[src/rtl/programmable_ram.sv]
// programmable_ram -- parametrised program/data RAM for the CPU bus.
//
// Words are cleared one per clock after reset (ready rises when the sweep
// ends). In RUN mode the CPU writes bus_in at the MAR address; in MANUAL
// mode the front-panel write button stores program_switches either at
// manual_address or at the auto-incrementing manual_pointer.
//
// Optional build macro: RAM_PARITY_EN adds one stored even-parity bit per
// word and drives parity_error; without it parity_error is tied low.
//
// Ports:
//   clk, rst_n        clock, asynchronous active-low reset
//   read_from_bus     RUN-mode write enable
//   address, bus_in   CPU write/read address and write data
//   bus_out           combinational read of the current read address
//   manual_mode       async switch, 1 = programming mode
//   manual_write      async write button, active-high
//   manual_address    address switches
//   manual_auto_inc   1 = manual writes/reads use manual_pointer
//   program_switches  data switches
//   manual_pointer    next auto-increment programming address
//   ready             high once the clear sweep completes
//   parity_error      stored-word parity mismatch at the read address
module programmable_ram #(
  parameter int DATA_WIDTH  = 8,
  parameter int ADDR_WIDTH  = 4,
  parameter int SYNC_STAGES = 2   // must be at least 2
) (
  input  logic                  clk,
  input  logic                  rst_n,
  input  logic                  read_from_bus,
  input  logic [ADDR_WIDTH-1:0] address,
  input  logic [DATA_WIDTH-1:0] bus_in,
  output logic [DATA_WIDTH-1:0] bus_out,
  input  logic                  manual_mode,
  input  logic                  manual_write,
  input  logic [ADDR_WIDTH-1:0] manual_address,
  input  logic                  manual_auto_inc,
  input  logic [DATA_WIDTH-1:0] program_switches,
  output logic [ADDR_WIDTH-1:0] manual_pointer,
  output logic                  ready,
  output logic                  parity_error
);

  localparam int DEPTH = 2 ** ADDR_WIDTH;

  typedef enum logic [1:0] {
    ST_CLEAR,
    ST_RUN,
    ST_MANUAL
  } state_t;

  state_t                  state, state_next;
  logic [ADDR_WIDTH-1:0]   clear_cnt;

  logic [SYNC_STAGES-1:0]  mode_sync;
  logic [SYNC_STAGES-1:0]  write_sync;
  logic                    write_prev;
  logic                    mode_s;
  logic                    write_s;
  logic                    write_pulse;

  logic                    we;
  logic [ADDR_WIDTH-1:0]   waddr;
  logic [DATA_WIDTH-1:0]   wdata;
  logic [ADDR_WIDTH-1:0]   raddr;
  logic [ADDR_WIDTH-1:0]   manual_target;
  logic [DATA_WIDTH-1:0]   rdata;

  logic [DATA_WIDTH-1:0]   mem [DEPTH];

  // ---------------------------------------------------------------------
  // Front-panel synchronisers and press edge detector
  // ---------------------------------------------------------------------
  // NOTE: sequential state uses non-blocking assignments so every flop
  // samples the pre-edge value of its neighbours (a shift chain would
  // collapse into one stage with blocking assignments).
  always_ff @(posedge clk or negedge rst_n) begin
    if (!rst_n) begin
      mode_sync  <= '0;
      write_sync <= '0;
      write_prev <= 1'b0;
    end else begin
      mode_sync  <= {mode_sync[SYNC_STAGES-2:0], manual_mode};
      write_sync <= {write_sync[SYNC_STAGES-2:0], manual_write};
      write_prev <= write_s;
    end
  end

  assign mode_s      = mode_sync[SYNC_STAGES-1];
  assign write_s     = write_sync[SYNC_STAGES-1];
  // One pulse per press regardless of how long the button is held.
  assign write_pulse = write_s & ~write_prev;

  // ---------------------------------------------------------------------
  // Mode state machine and clear-sweep counter
  // ---------------------------------------------------------------------
  always_ff @(posedge clk or negedge rst_n) begin
    if (!rst_n) begin
      state     <= ST_CLEAR;
      clear_cnt <= '0;
    end else begin
      state <= state_next;
      if (state == ST_CLEAR) clear_cnt <= clear_cnt + ADDR_WIDTH'(1);
    end
  end

  // NOTE: every output of a combinational block gets a default before the
  // case statement; a path that leaves one unassigned would infer a latch.
  always_comb begin
    state_next = state;
    unique case (state)
      ST_CLEAR: begin
        if (clear_cnt == ADDR_WIDTH'(DEPTH - 1))
          state_next = mode_s ? ST_MANUAL : ST_RUN;
      end
      ST_RUN:    if (mode_s)  state_next = ST_MANUAL;
      ST_MANUAL: if (!mode_s) state_next = ST_RUN;
      default:   state_next = ST_CLEAR;
    endcase
  end

  // ---------------------------------------------------------------------
  // Write/read port selection
  // ---------------------------------------------------------------------
  assign manual_target = manual_auto_inc ? manual_pointer : manual_address;

  always_comb begin
    we    = 1'b0;
    waddr = clear_cnt;
    wdata = '0;
    raddr = clear_cnt;
    unique case (state)
      ST_CLEAR: begin
        // Sweep has priority over bus and button; nothing is queued.
        we = 1'b1;
      end
      ST_RUN: begin
        raddr = address;
        if (read_from_bus) begin
          we    = 1'b1;
          waddr = address;
          wdata = bus_in;
        end
      end
      ST_MANUAL: begin
        raddr = manual_target;
        if (write_pulse) begin
          we    = 1'b1;
          waddr = manual_target;
          wdata = program_switches;
        end
      end
      default: ;
    endcase
  end

  // ---------------------------------------------------------------------
  // Programming pointer: only reset clears it, so it survives mode changes
  // ---------------------------------------------------------------------
  always_ff @(posedge clk or negedge rst_n) begin
    if (!rst_n) begin
      manual_pointer <= '0;
    end else if (state == ST_MANUAL && write_pulse) begin
      manual_pointer <= manual_target + ADDR_WIDTH'(1);
    end
  end

  // ---------------------------------------------------------------------
  // Storage
  // ---------------------------------------------------------------------
  // NOTE: the array has no reset branch; the post-reset sweep zeroes it,
  // which keeps it mappable onto plain RAM rather than DEPTH reset flops.
  always_ff @(posedge clk) begin
    if (we) mem[waddr] <= wdata;
  end

  assign rdata   = mem[raddr];
  assign ready   = (state != ST_CLEAR);
  // Contents are undefined until the sweep finishes, so hide them.
  assign bus_out = ready ? rdata : '0;

`ifdef RAM_PARITY_EN
  logic mem_par [DEPTH];

  always_ff @(posedge clk) begin
    if (we) mem_par[waddr] <= ^wdata;
  end

  assign parity_error = ready & ((^rdata) != mem_par[raddr]);
`else
  assign parity_error = 1'b0;
`endif

endmodule

[config.mk]
export PLATFORM = ihp-sg13g2
export DESIGN_NAME = programmable_ram
export DESIGN_NICKNAME = d
export VERILOG_FILES = /design/src/rtl/programmable_ram.sv
export SDC_FILE = /design/constraint.sdc
export NUM_CORES = 1
export LEC_CHECK = 0
export BUFFER_PORTS_ARGS = -buffer_cell sg13g2_buf_2
export CAP_MARGIN = 10
export CORE_MARGIN = 20
export CORE_UTILIZATION = 54
export CTS_CLUSTER_SIZE = 6
export DETAILED_ROUTE_END_ITERATION = 8
export HOLD_SLACK_MARGIN = 0.02
export PLACE_DENSITY_LB_ADDON = 0.3
export REMOVE_ABC_BUFFERS = 1
export SYNTH_ARGS = -nofsm -noshare
export SYNTH_HDL_FRONTEND = slang
export SYNTH_SLANG_ARGS = --single-unit
[constraint.sdc]
create_clock -name clk -period 1.67 [get_ports clk]
set_input_delay 0.334 -clock clk [delete_from_list [all_inputs] [get_ports clk]]
set_output_delay 0.334 -clock clk [all_outputs]
set_load 0.1 [all_outputs]
After elaboration in Yosys (flattened, before gate mapping)
Memories as Yosys holds them, arrays and structs flattened.
Cells that the tools add are included.
Storage, ports and cells
  output and inout bits: 14
  flip-flop bits (word level): 15
  memories: 1
  memory bits (writable): 128
  bits of input ports: 30
  word-level logic and storage cells: 40
Cells by class
  $add $sub $neg: 2
  reduce and logical (&&, ||, !) cells: 4
  bitwise gates (word level): 2
  muxes and demuxes: 19
  equality and inequality tests: 6
Memory list
  mem: depth 16, bits a word 8, read ports 1, clocked after memory_dff 0, wr ports 1, RTL line 70  | logic [DATA_WIDTH-1:0] mem [DEPTH];
Operators with widths (number)
  two-way mux 8 bit: 3
  case mux 4 bit (2 select lines): 2
  case mux 8 bit (2 select lines): 1
  two-way mux 4 bit: 3
  adder 4 x 1 -> 4 bit (second input constant): 2
  two-way mux 2 bit: 4
  case mux 2 bit (3 select lines): 1
  == test 4 bit (second input constant): 1
  two-way mux 1 bit: 4
  != test 2 bit (second input constant): 2
  case mux 1 bit (3 select lines): 1
  AND reduction 3 bit: 1
  == test 2 x 1 -> 1 bit (second input constant): 1
  == test 2 bit (second input constant): 1
  logical NOT 2 bit: 1
  != test 2 x 1 -> 1 bit (second input constant): 1
  nonzero test 2 bit: 1
  AND 1 bit: 1
  logical AND 1 bit: 1
  inverter 1 bit: 1

Depth between registers and ports, before layout
Gate-level depths: netlist of the first run.
  word-level depth: 6
  mapped depth: 11
  gate-level depth less buffers: 7

Least setup slack after synthesis of the first run
No wires, ideal clock.
  kind: reg-to-output
  start point: register manual_pointer[2]
  end point: output bus_out[6]
  buffers on the path: 2
  data required time: 1.336 ns
  cell stages (with the launch flop): 9
  path slack: -0.908 ns
  data arrival time: 2.244 ns
  cell sequence: dfrbpq_1 mux2_1 nand2b_1 a21o_1 buf_4 buf_8 mux4_1 nand3_1 nand4_1
Between the ends
  cells in the longest elaborated chain, start to end: 4
RTL lines
  start: declaration: RTL line 40  | output logic [ADDR_WIDTH-1:0] manual_pointer,
  start signal: assignment: RTL line 165  | manual_pointer <= manual_target + ADDR_WIDTH'(1);
  two-way mux 4 bit: RTL line 126  | assign manual_target = manual_auto_inc ? manual_pointer : manual_address;
  case mux 4 bit (2 select lines): RTL line 133  | unique case (state)
  memory read (16 x 8 bit)
  two-way mux 8 bit: RTL line 181  | assign bus_out = ready ? rdata : '0;
  end: declaration: RTL line 34  | output logic [DATA_WIDTH-1:0] bus_out,
No other way between the ends.

Worst setup path in the final report of the first run
  start point: register clear_cnt[2]
  end point: output bus_out[3]
Between the ends
  cells in the longest elaborated chain, start to end: 3
RTL lines
  start: declaration: RTL line 54  | logic [ADDR_WIDTH-1:0] clear_cnt;
  start signal: assignment: RTL line 104  | if (state == ST_CLEAR) clear_cnt <= clear_cnt + ADDR_WIDTH'(1);
  case mux 4 bit (2 select lines): RTL line 133
  memory read (16 x 8 bit)
  two-way mux 8 bit: RTL line 181
No other way between the ends.

==> results of run 1 <==
[metrics by stage]
step / setup TNS [ns] / std cells / total power, mW / util
global route: -6.13 / 859 / 19.1 / 0.734
finish: -4.17 / 859 / 18.5 / 0.734
global placement: -6.54 / 781 / 13.6 / 0.652
detailed placement: -9.95 / 781 / 13.8 / 0.652
CTS: -4.49 / 847 / 18.1 / 0.724
floorplan: -38.36 / 625 / 11.2 / -
[cells in the mapped netlist (all sizes together)]
cell | n | share of area
mux2 | 149 | 0.21
dfrbpq | 143 | 0.53
buf | 60 | 0.056
mux4 | 26 | 0.075
a21oi | 20 | 0.015
nand2 | 19 | 0.012
o21ai | 19 | 0.013
and2 | 18 | 0.012
inv | 17 | 0.0072
nand3 | 16 | 0.011
nor2 | 16 | 0.0091
a21o | 11 | 0.011
a22oi | 9 | 0.0074
nand2b | 7 | 0.0048
nor2b | 7 | 0.0057
xnor2 | 7 | 0.0077
nand4 | 4 | 0.0033
nor3 | 4 | 0.0044
a221oi | 3 | 0.0033
nand3b | 1 | 0.00097
tiehi | 1 | 0.00055
tielo | 1 | 0.00055
[critical path, delay by kind of cell, from the launching register on]
kind	cells	cell delay (ns)
simple gates	2	0.22
compound gates	3	0.49
mux	1	0.25
flops	1	0.20
buf+inv	3	0.36
[what timing repair did]
item	in CTS	in global routing
setup buffers	2	11
gates resized for setup	19	31
pin swaps	8	25
setup endpoints to repair	33	110
cloned	0	0
hold buffers	0	1
hold endpoints to repair	0	1
[path summary, 6_finish.rpt]
check                                              start                       endpoint  depth (start not counted)
worst max-delay path            clear_cnt[2]$_DFFE_PN0P_                     bus_out[3]                          9
worst min-delay path                        manual_write        write_sync[0]$_DFF_PN0_                          1
worst max register to register      state[0]$_DFFE_PN0P_            mem[6][6]$_DFFE_PP_                         12
worst min register to register    mode_sync[0]$_DFF_PN0_         mode_sync[1]$_DFF_PN0_                          0
max in group asynchronous                          rst_n         mode_sync[1]$_DFF_PN0_                          2
min in group asynchronous                          rst_n  manual_pointer[3]$_DFFE_PN0P_                          1
[area by class of cell]
class                           count  area share
Sequential cell                   143       0.406
Multi-Input combinational cell    336       0.311
Timing Repair Buffer              170       0.132
Clock buffer                       49      0.0871
Tie cell                          129      0.0542
Inverter                           17     0.00557
Clock inverter                     15     0.00473
[cell families (layout without fill, tap and decap cells)]
| group | Yosys count | in the layout |
|---|---|---|
| xor gates and xnor gates | 7 | 7 |
| buffers and inverters | 77 | 251 |
| AOI/OAI and AO/OA | 62 | 62 |
| other | 2 | 129 |
| and+or+nand+nor | 92 | 92 |
| DFF | 143 | 143 |
| muxes | 175 | 175 |
[metal layers]
metal	global-route usage	wire length, um	part of all wire
Metal2	0.236	14500	0.55
Metal3	0.140	10700	0.41
Metal4	0	830	0.032
Metal5	0	76	0.0029
[placed cells by master (no fill, tap or decap), drive strengths merged, types with 11 or more instances in the layout]
cell type,Yosys,layout
nor2,16,16
nand3,16,16
o21ai,19,19
buf,60,218
mux2,149,149
inv,17,32
mux4,26,26
dfrbpq,143,143
tiehi,1,128
a21oi,20,20
and2,18,18
nand2,19,19
a21o,11,11
[registers in the layout, indices dropped and copies added (netlist names)]
signal	flops
mem	128
clear_cnt	4
manual_pointer	4
mode_sync	2
state	2
write_sync	2
write_prev	1
[where the power goes]
group | switching (mW) | internal (mW) | total, mW
Clock | 1.24 | 2.86 | 4.11
Combinational | 3.38 | 4.48 | 7.85
Sequential | 0.404 | 6.13 | 6.54
==> summary.md, run 1 <==
| Metric | Value |
|---|---|
| Finished Cell Area | 0.0173 mm^2 |
| # diodes | 0 |
| Synth-to-Final Area Change | 31.5% |
| Register Area | 0.00701 mm^2 |
| Pwr/cell area | 1070 mW/mm^2 |
| Minimum hold slack | 0.0533 ns |
| Post-Syn Area per Cell | 23.5 um^2 |
| Cells along the critical path | nand2b_1 > and2_1 > a21o_2 > buf_4 > mux4_1 > a22oi_1 > o21ai_1 > buf_4 > buf_16 |
| Crit-path max cell delay | 0.25 ns |
| Largest net degree at the start of global routing | 17 |
| CP dominant cell by count | buf_4 |
| Min Tclk post-route | 2.22 ns |
| Initial Util | 0.558 |
| GP Congestion | 0.488 |
| Num CTS Buffers | 49 |
| Io pins | 44 |
| Post-synthesis simple-gate area fraction | 0.0634 |
| Die area | 0.0384 mm^2 |
| Clock transition at path regs | 0.03 ns |
| YS warnings | 1 |
| Dpl hpwl | 18600 um |
| Worst skew pair latency | 0.37 ns |
| Critical path type | register to output pin |
| CP max stage cell | mux4_1 |
| Unrepaired setup endpoints after global routing | true |
| Clock Skew | 0.00885 ns |
| Synthesized flop and latch total | 143 |
| Post-Synthesis Cell Area | 0.0131 mm^2 |
| NumNets Final | 876 |
| # port buffers | 42 |
| FILL cells | 931 |
| Mux share of post-synthesis cell area | 0.281 |
| Final period util | 1.33 |
| CTS Sinks | 143 |
| Share of layout cells above drive strength 1 | 0.226 |
| Clk buf depth | 3 |
| Status | finished with violations |
| Multi-input logic area | 0.00537 mm^2 |
| XOR/XNOR Fraction of Synth Area | 0.00774 |
| Slew Limit Fails | 0 |
| Residual DRC | 0 |
| Routed Antenna Nets | 0 |
| Htree depth | 5 |
| Crit-path max FO | 4 |
| Final worst slack | -0.554 ns |
| Setup-failing EPs final | 8 |
| Core area | 0.0235 mm^2 |
| Worst Max-Slew Pin Slew | 0.263 ns |
| Unique masters post-synth | 32 |
| Root Buffer | buf_8 |
| Max-fanout violation count | 1 |
| CTS tree | built |
| Worst IR Drop VDD | 15.3 mV |
| DP Area | 0.0153 mm^2 |
| FP Rows | 40 |
| Post-Syn Instances | 558 |
| Initial antenna violation count | 0 |
| All-layer global routing usage | 0.0913 |
| 1st-iter DRT viols | 241 |
| Vias in the first global route | 5450 |
| Register area share after synthesis | 0.534 |
| Tap cells | 0 |
| Largest family of logic cells by synthesized area | multiplexers |
| CP startpoint kind | register |
| First-pass GRT wire length | 40000 um |
| Violated checks | fanout limit, setup timing |
| Chip Height | 196 um |
| Crit end category | output pin |
| Worst R2R Setup Slack | 0.04 ns |
| Routed len/inst | 30.5 um |
| Die width | 196 um |
| WP data required | 1.34 ns |
| Total via count in the routed design | 5119 |
| Worst min-delay path class | input pin to register |
| Routed WL | 26200 um |
| Maxcap violations | 0 |
| F_max | 450 MHz |
| WP data arrival | 1.89 ns |
| Hold Vio Cnt, Final | 0 |
| Worst rel slew slack | 0.895 |
| Grt total ovfl | 0 |
| Pre-antenna DRT Iters | 4 |
| Post-synthesis compound-gate area fraction | 0.0492 |
| Dpl ws | -0.461 ns |
| Vias per cell | 5.96 |
| Leakage power | 549 nW |
Power figures use the tool's default switching activity.
==> inputs of run 2 (changes only) <==
Settings changed: ABC_AREA from default to 1, CORE_UTILIZATION 54 to 55.
==> run 2 against run 1 <==
  * The run still ends with fanout limit, setup timing unresolved
  * Sequential share of layout area decreased by 3.2 points
  * Clock skew up 0.0075 ns
  * Synthesized cell count grew 56%
  * Non-clock buffer count rose by 76
  * Die area up 1.0%
  * Via count up 41%
  * Critical path type unchanged
==> summary.md, run 2 <==
| Metric | Value |
|---|---|
| Worst Max-Slew Pin Slew | 0.297 ns (was 0.263 ns) |
| Critical path type | register to output pin (unchanged) |
| Clock Skew | 0.0164 ns (was 0.00885 ns) |
| Largest net degree at the start of global routing | 17 (unchanged) |
| Routed len/inst | 25.1 um (was 30.5 um) |
| GP Congestion | 0.580 (was 0.488) |
| Crit-path max cell delay | 0.20 ns (was 0.25 ns) |
| Synthesized flop and latch total | 143 (unchanged) |
| Initial Util | 0.572 (was 0.558) |
| Final period util | 1.31 (was 1.33) |
| Initial antenna violation count | 0 (unchanged) |
| CTS tree | built (unchanged) |
| Final worst slack | -0.510 ns (was -0.554 ns) |
| Unique masters post-synth | 30 (was 32) |
| Unrepaired setup endpoints after global routing | true (unchanged) |
| Crit-path max FO | 8 (was 4) |
| WP data required | 1.34 ns (about the same) |
| Die width | 197 um (was 196 um) |
| # placed instances | 1146 (was 781) |
| Ranking of synthesized cells by area | dfrbpq_1, nand2_1, nand3_1 (was dfrbpq_1, mux2_1, mux4_1) |
| Total via count in the routed design | 7231 (was 5119) |
| FP Rows | 40 (unchanged) |
| Final Util | 0.792 (was 0.734) |
| CP dominant cell by count | nand3_1 (was buf_4) |
| Clock transition at path regs | 0.03 ns (about the same) |
| WP data arrival | 1.85 ns (was 1.89 ns) |
| Hold-fix buffers, CTS | 0 (unchanged) |
| Htree depth | 5 (unchanged) |
| Synth-to-Final Area Change | 38.3% (was 31.5%) |
| Largest register FFs | 128 (unchanged) |
| Setup-failing EPs final | 17 (was 8) |
| Chip Height | 197 um (was 196 um) |
| All-layer global routing usage | 0.103 (was 0.0913) |
| Slew Limit Fails | 0 (unchanged) |
| Routed WL | 31200 um (was 26200 um) |
| Worst min-delay path class | input pin to register (unchanged) |
| Cells along the critical path | xnor2_1 > buf_2 > a21oi_2 > nand2_2 > buf_8 > buf_4 > nand2_1 > nand3_1 > nand3_1 > nand3_1 > nor2b_1 > buf_2 > buf_16 (was nand2b_1 > and2_1 > a21o_2 > buf_4 > mux4_1 > a22oi_1 > o21ai_1 > buf_4 > buf_16) |
| Num CTS Buffers | 49 (unchanged) |
| Register area share after synthesis | 0.517 (was 0.534) |
| Post-Syn Instances | 873 (was 558) |
| # port buffers | 42 (unchanged) |
| Pre-antenna DRT Iters | 5 (was 4) |
| Crit end category | output pin (unchanged) |
| Post-synth top flop | dfrbpq_1 (unchanged) |
| Largest regs | mem x128, clear_cnt x4, manual_pointer x4 (unchanged) |
| Most frequent cell after synthesis | nand2_1 (was mux2_1) |
| Leading cell type in the layout, fill and taps excluded | nand2_1 (was mux2_1) |
| Most frequent cells after synthesis | nand2_1, nand3_1, dfrbpq_1, o21ai_1, buf_1 (was mux2_1, dfrbpq_1, mux4_1, buf_1) |
| Grt total ovfl | 0 (unchanged) |
| Hold Vio Cnt, Final | 0 (unchanged) |
| Violated checks | fanout limit, setup timing (unchanged) |
| Most frequent cells in the layout | nand2_1, nand3_1, o21ai_1, dfrbpq_1, tiehi (was mux2_1, dfrbpq_1, tiehi, buf_1, buf_8) |
| Post-Synthesis Cell Area | 0.0135 mm^2 (was 0.0131 mm^2) |
| Post-Syn Area per Cell | 15.5 um^2 (was 23.5 um^2) |
| CP startpoint kind | register (unchanged) |
| Tap cells | 0 (unchanged) |
| Largest register by flop count | mem (unchanged) |
| Core area | 0.0237 mm^2 (was 0.0235 mm^2) |
| Clk buf depth | 3 (unchanged) |
| CP max stage cell | dfrbpq_2 (was mux4_1) |
| F_max | 459 MHz (was 450 MHz) |
| Status | finished with violations (unchanged) |
| Io pins | 44 (unchanged) |
| Routed Antenna Nets | 0 (unchanged) |
| Final cell count without fillers | 1243 (was 859) |
| Vias per cell | 5.82 (was 5.96) |
| # diodes | 0 (unchanged) |
| Root Buffer | buf_8 (unchanged) |
| NumNets Final | 1260 (was 876) |
| Die area | 0.0388 mm^2 (was 0.0384 mm^2) |
| Maxcap violations | 0 (unchanged) |
| Share of the synthesized area in the top cell type | 0.517 (was 0.534) |
| Share of layout cells above drive strength 1 | 0.230 (was 0.226) |
| First-pass GRT wire length | 45900 um (was 40000 um) |
| Dpl hpwl | 22000 um (was 18600 um) |
| YS warnings | 1 (unchanged) |
| Min Tclk post-route | 2.18 ns (was 2.22 ns) |
| Residual DRC | 0 (unchanged) |
| Worst rel slew slack | 0.882 (was 0.895) |
| 1st-iter DRT viols | 614 (was 241) |
| Vias in the first global route | 6876 (was 5450) |
| Worst skew pair latency | 0.38 ns (was 0.37 ns) |
| Max-fanout violation count | 1 (unchanged) |
| Largest area contributor in the netlist | dfrbpq_1 (unchanged) |
| CTS Sinks | 143 (unchanged) |
-- run 2: final timing paths --
kind,from,end,slack (ns),depth (start not counted)
worst max-delay path,state[0]$_DFFE_PN0P_,bus_out[5],-0.51,13
worst min-delay path,manual_write,write_sync[0]$_DFF_PN0_,0.05,1
worst max register to register,state[1]$_DFFE_PN0P_,mem[1][7]$_DFFE_PP_,-0.06,13
worst min register to register,write_sync[0]$_DFF_PN0_,write_sync[1]$_DFF_PN0_,0.20,0
max in group asynchronous,rst_n,write_sync[1]$_DFF_PN0_,1.17,2
min in group asynchronous,rst_n,manual_pointer[2]$_DFFE_PN0P_,0.21,1
-- run 2: timing repair --
item | 4_1_cts | 5_1_grt
setup endpoints to repair | 27 | 87
setup buffers | 12 | 23
pin swaps | 21 | 52
resized for setup | 38 | 46
-- run 2: kinds of logic (layout without fill, tap and decap cells) --
kind of cell | after synthesis | count (layout) | synth area share
flops | 143 | 143 | 0.517
buf+inv | 98 | 341 | 0.0742
other cells | 2 | 129 | 0.00107
simple gates | 455 | 455 | 0.286
xor+xnor | 6 | 6 | 0.00643
compound gates | 169 | 169 | 0.115
-- run 2: cell type report --
type | count | area [um^2]
clock inverter | 15 | 81.6
inverter | 31 | 207
tie | 129 | 936
clock buffer | 49 | 1500
fill | 894 | 4930
timing repair buffer | 246 | 3410
multi-input combinational | 630 | 5580
sequential | 143 | 7010
-- run 2: layer usage --
layer | vias up | wire length [um] | global-route usage
Metal1 | 3641 | - | -
Metal2 | 3279 | 15900 | 0.257
Metal3 | 307 | 13400 | 0.163
Metal4 | 4 | 1910 | 0.00240
Metal5 | - | 8 | 0
-- run 2: critical path, delay by kind of cell, from the launching register on --
family                 cells  cell delay [ns]
AND/OR/NAND/NOR            6             0.56
flip-flops                 1             0.20
AO/OA/AOI/OAI              1             0.10
XOR/XNOR                   1             0.12
buffers and inverters      5             0.50
-- run 2: metrics by stage --
| step | setup WS (ns) | TNS [ns] | hold WS [ns] | cell area, um^2 |
|---|---|---|---|---|
| after floorplan | -2.81 | -22.47 | 0.184 | 13700 |
| after global placement | -0.392 | -3.77 | 0.185 | 16300 |
| after detailed placement | -0.400 | -6.49 | 0.188 | 16300 |
| after CTS | -0.510 | -3.83 | 0.0336 | 18200 |
| after global routing | -0.640 | -9.72 | 0.0303 | 18700 |
| final | -0.510 | -4.01 | 0.0549 | 18700 |
Power of run 2 is left out: the tool's default activity adds up to more than one toggle a clock period on the data nets, which glitch-free logic cannot reach.
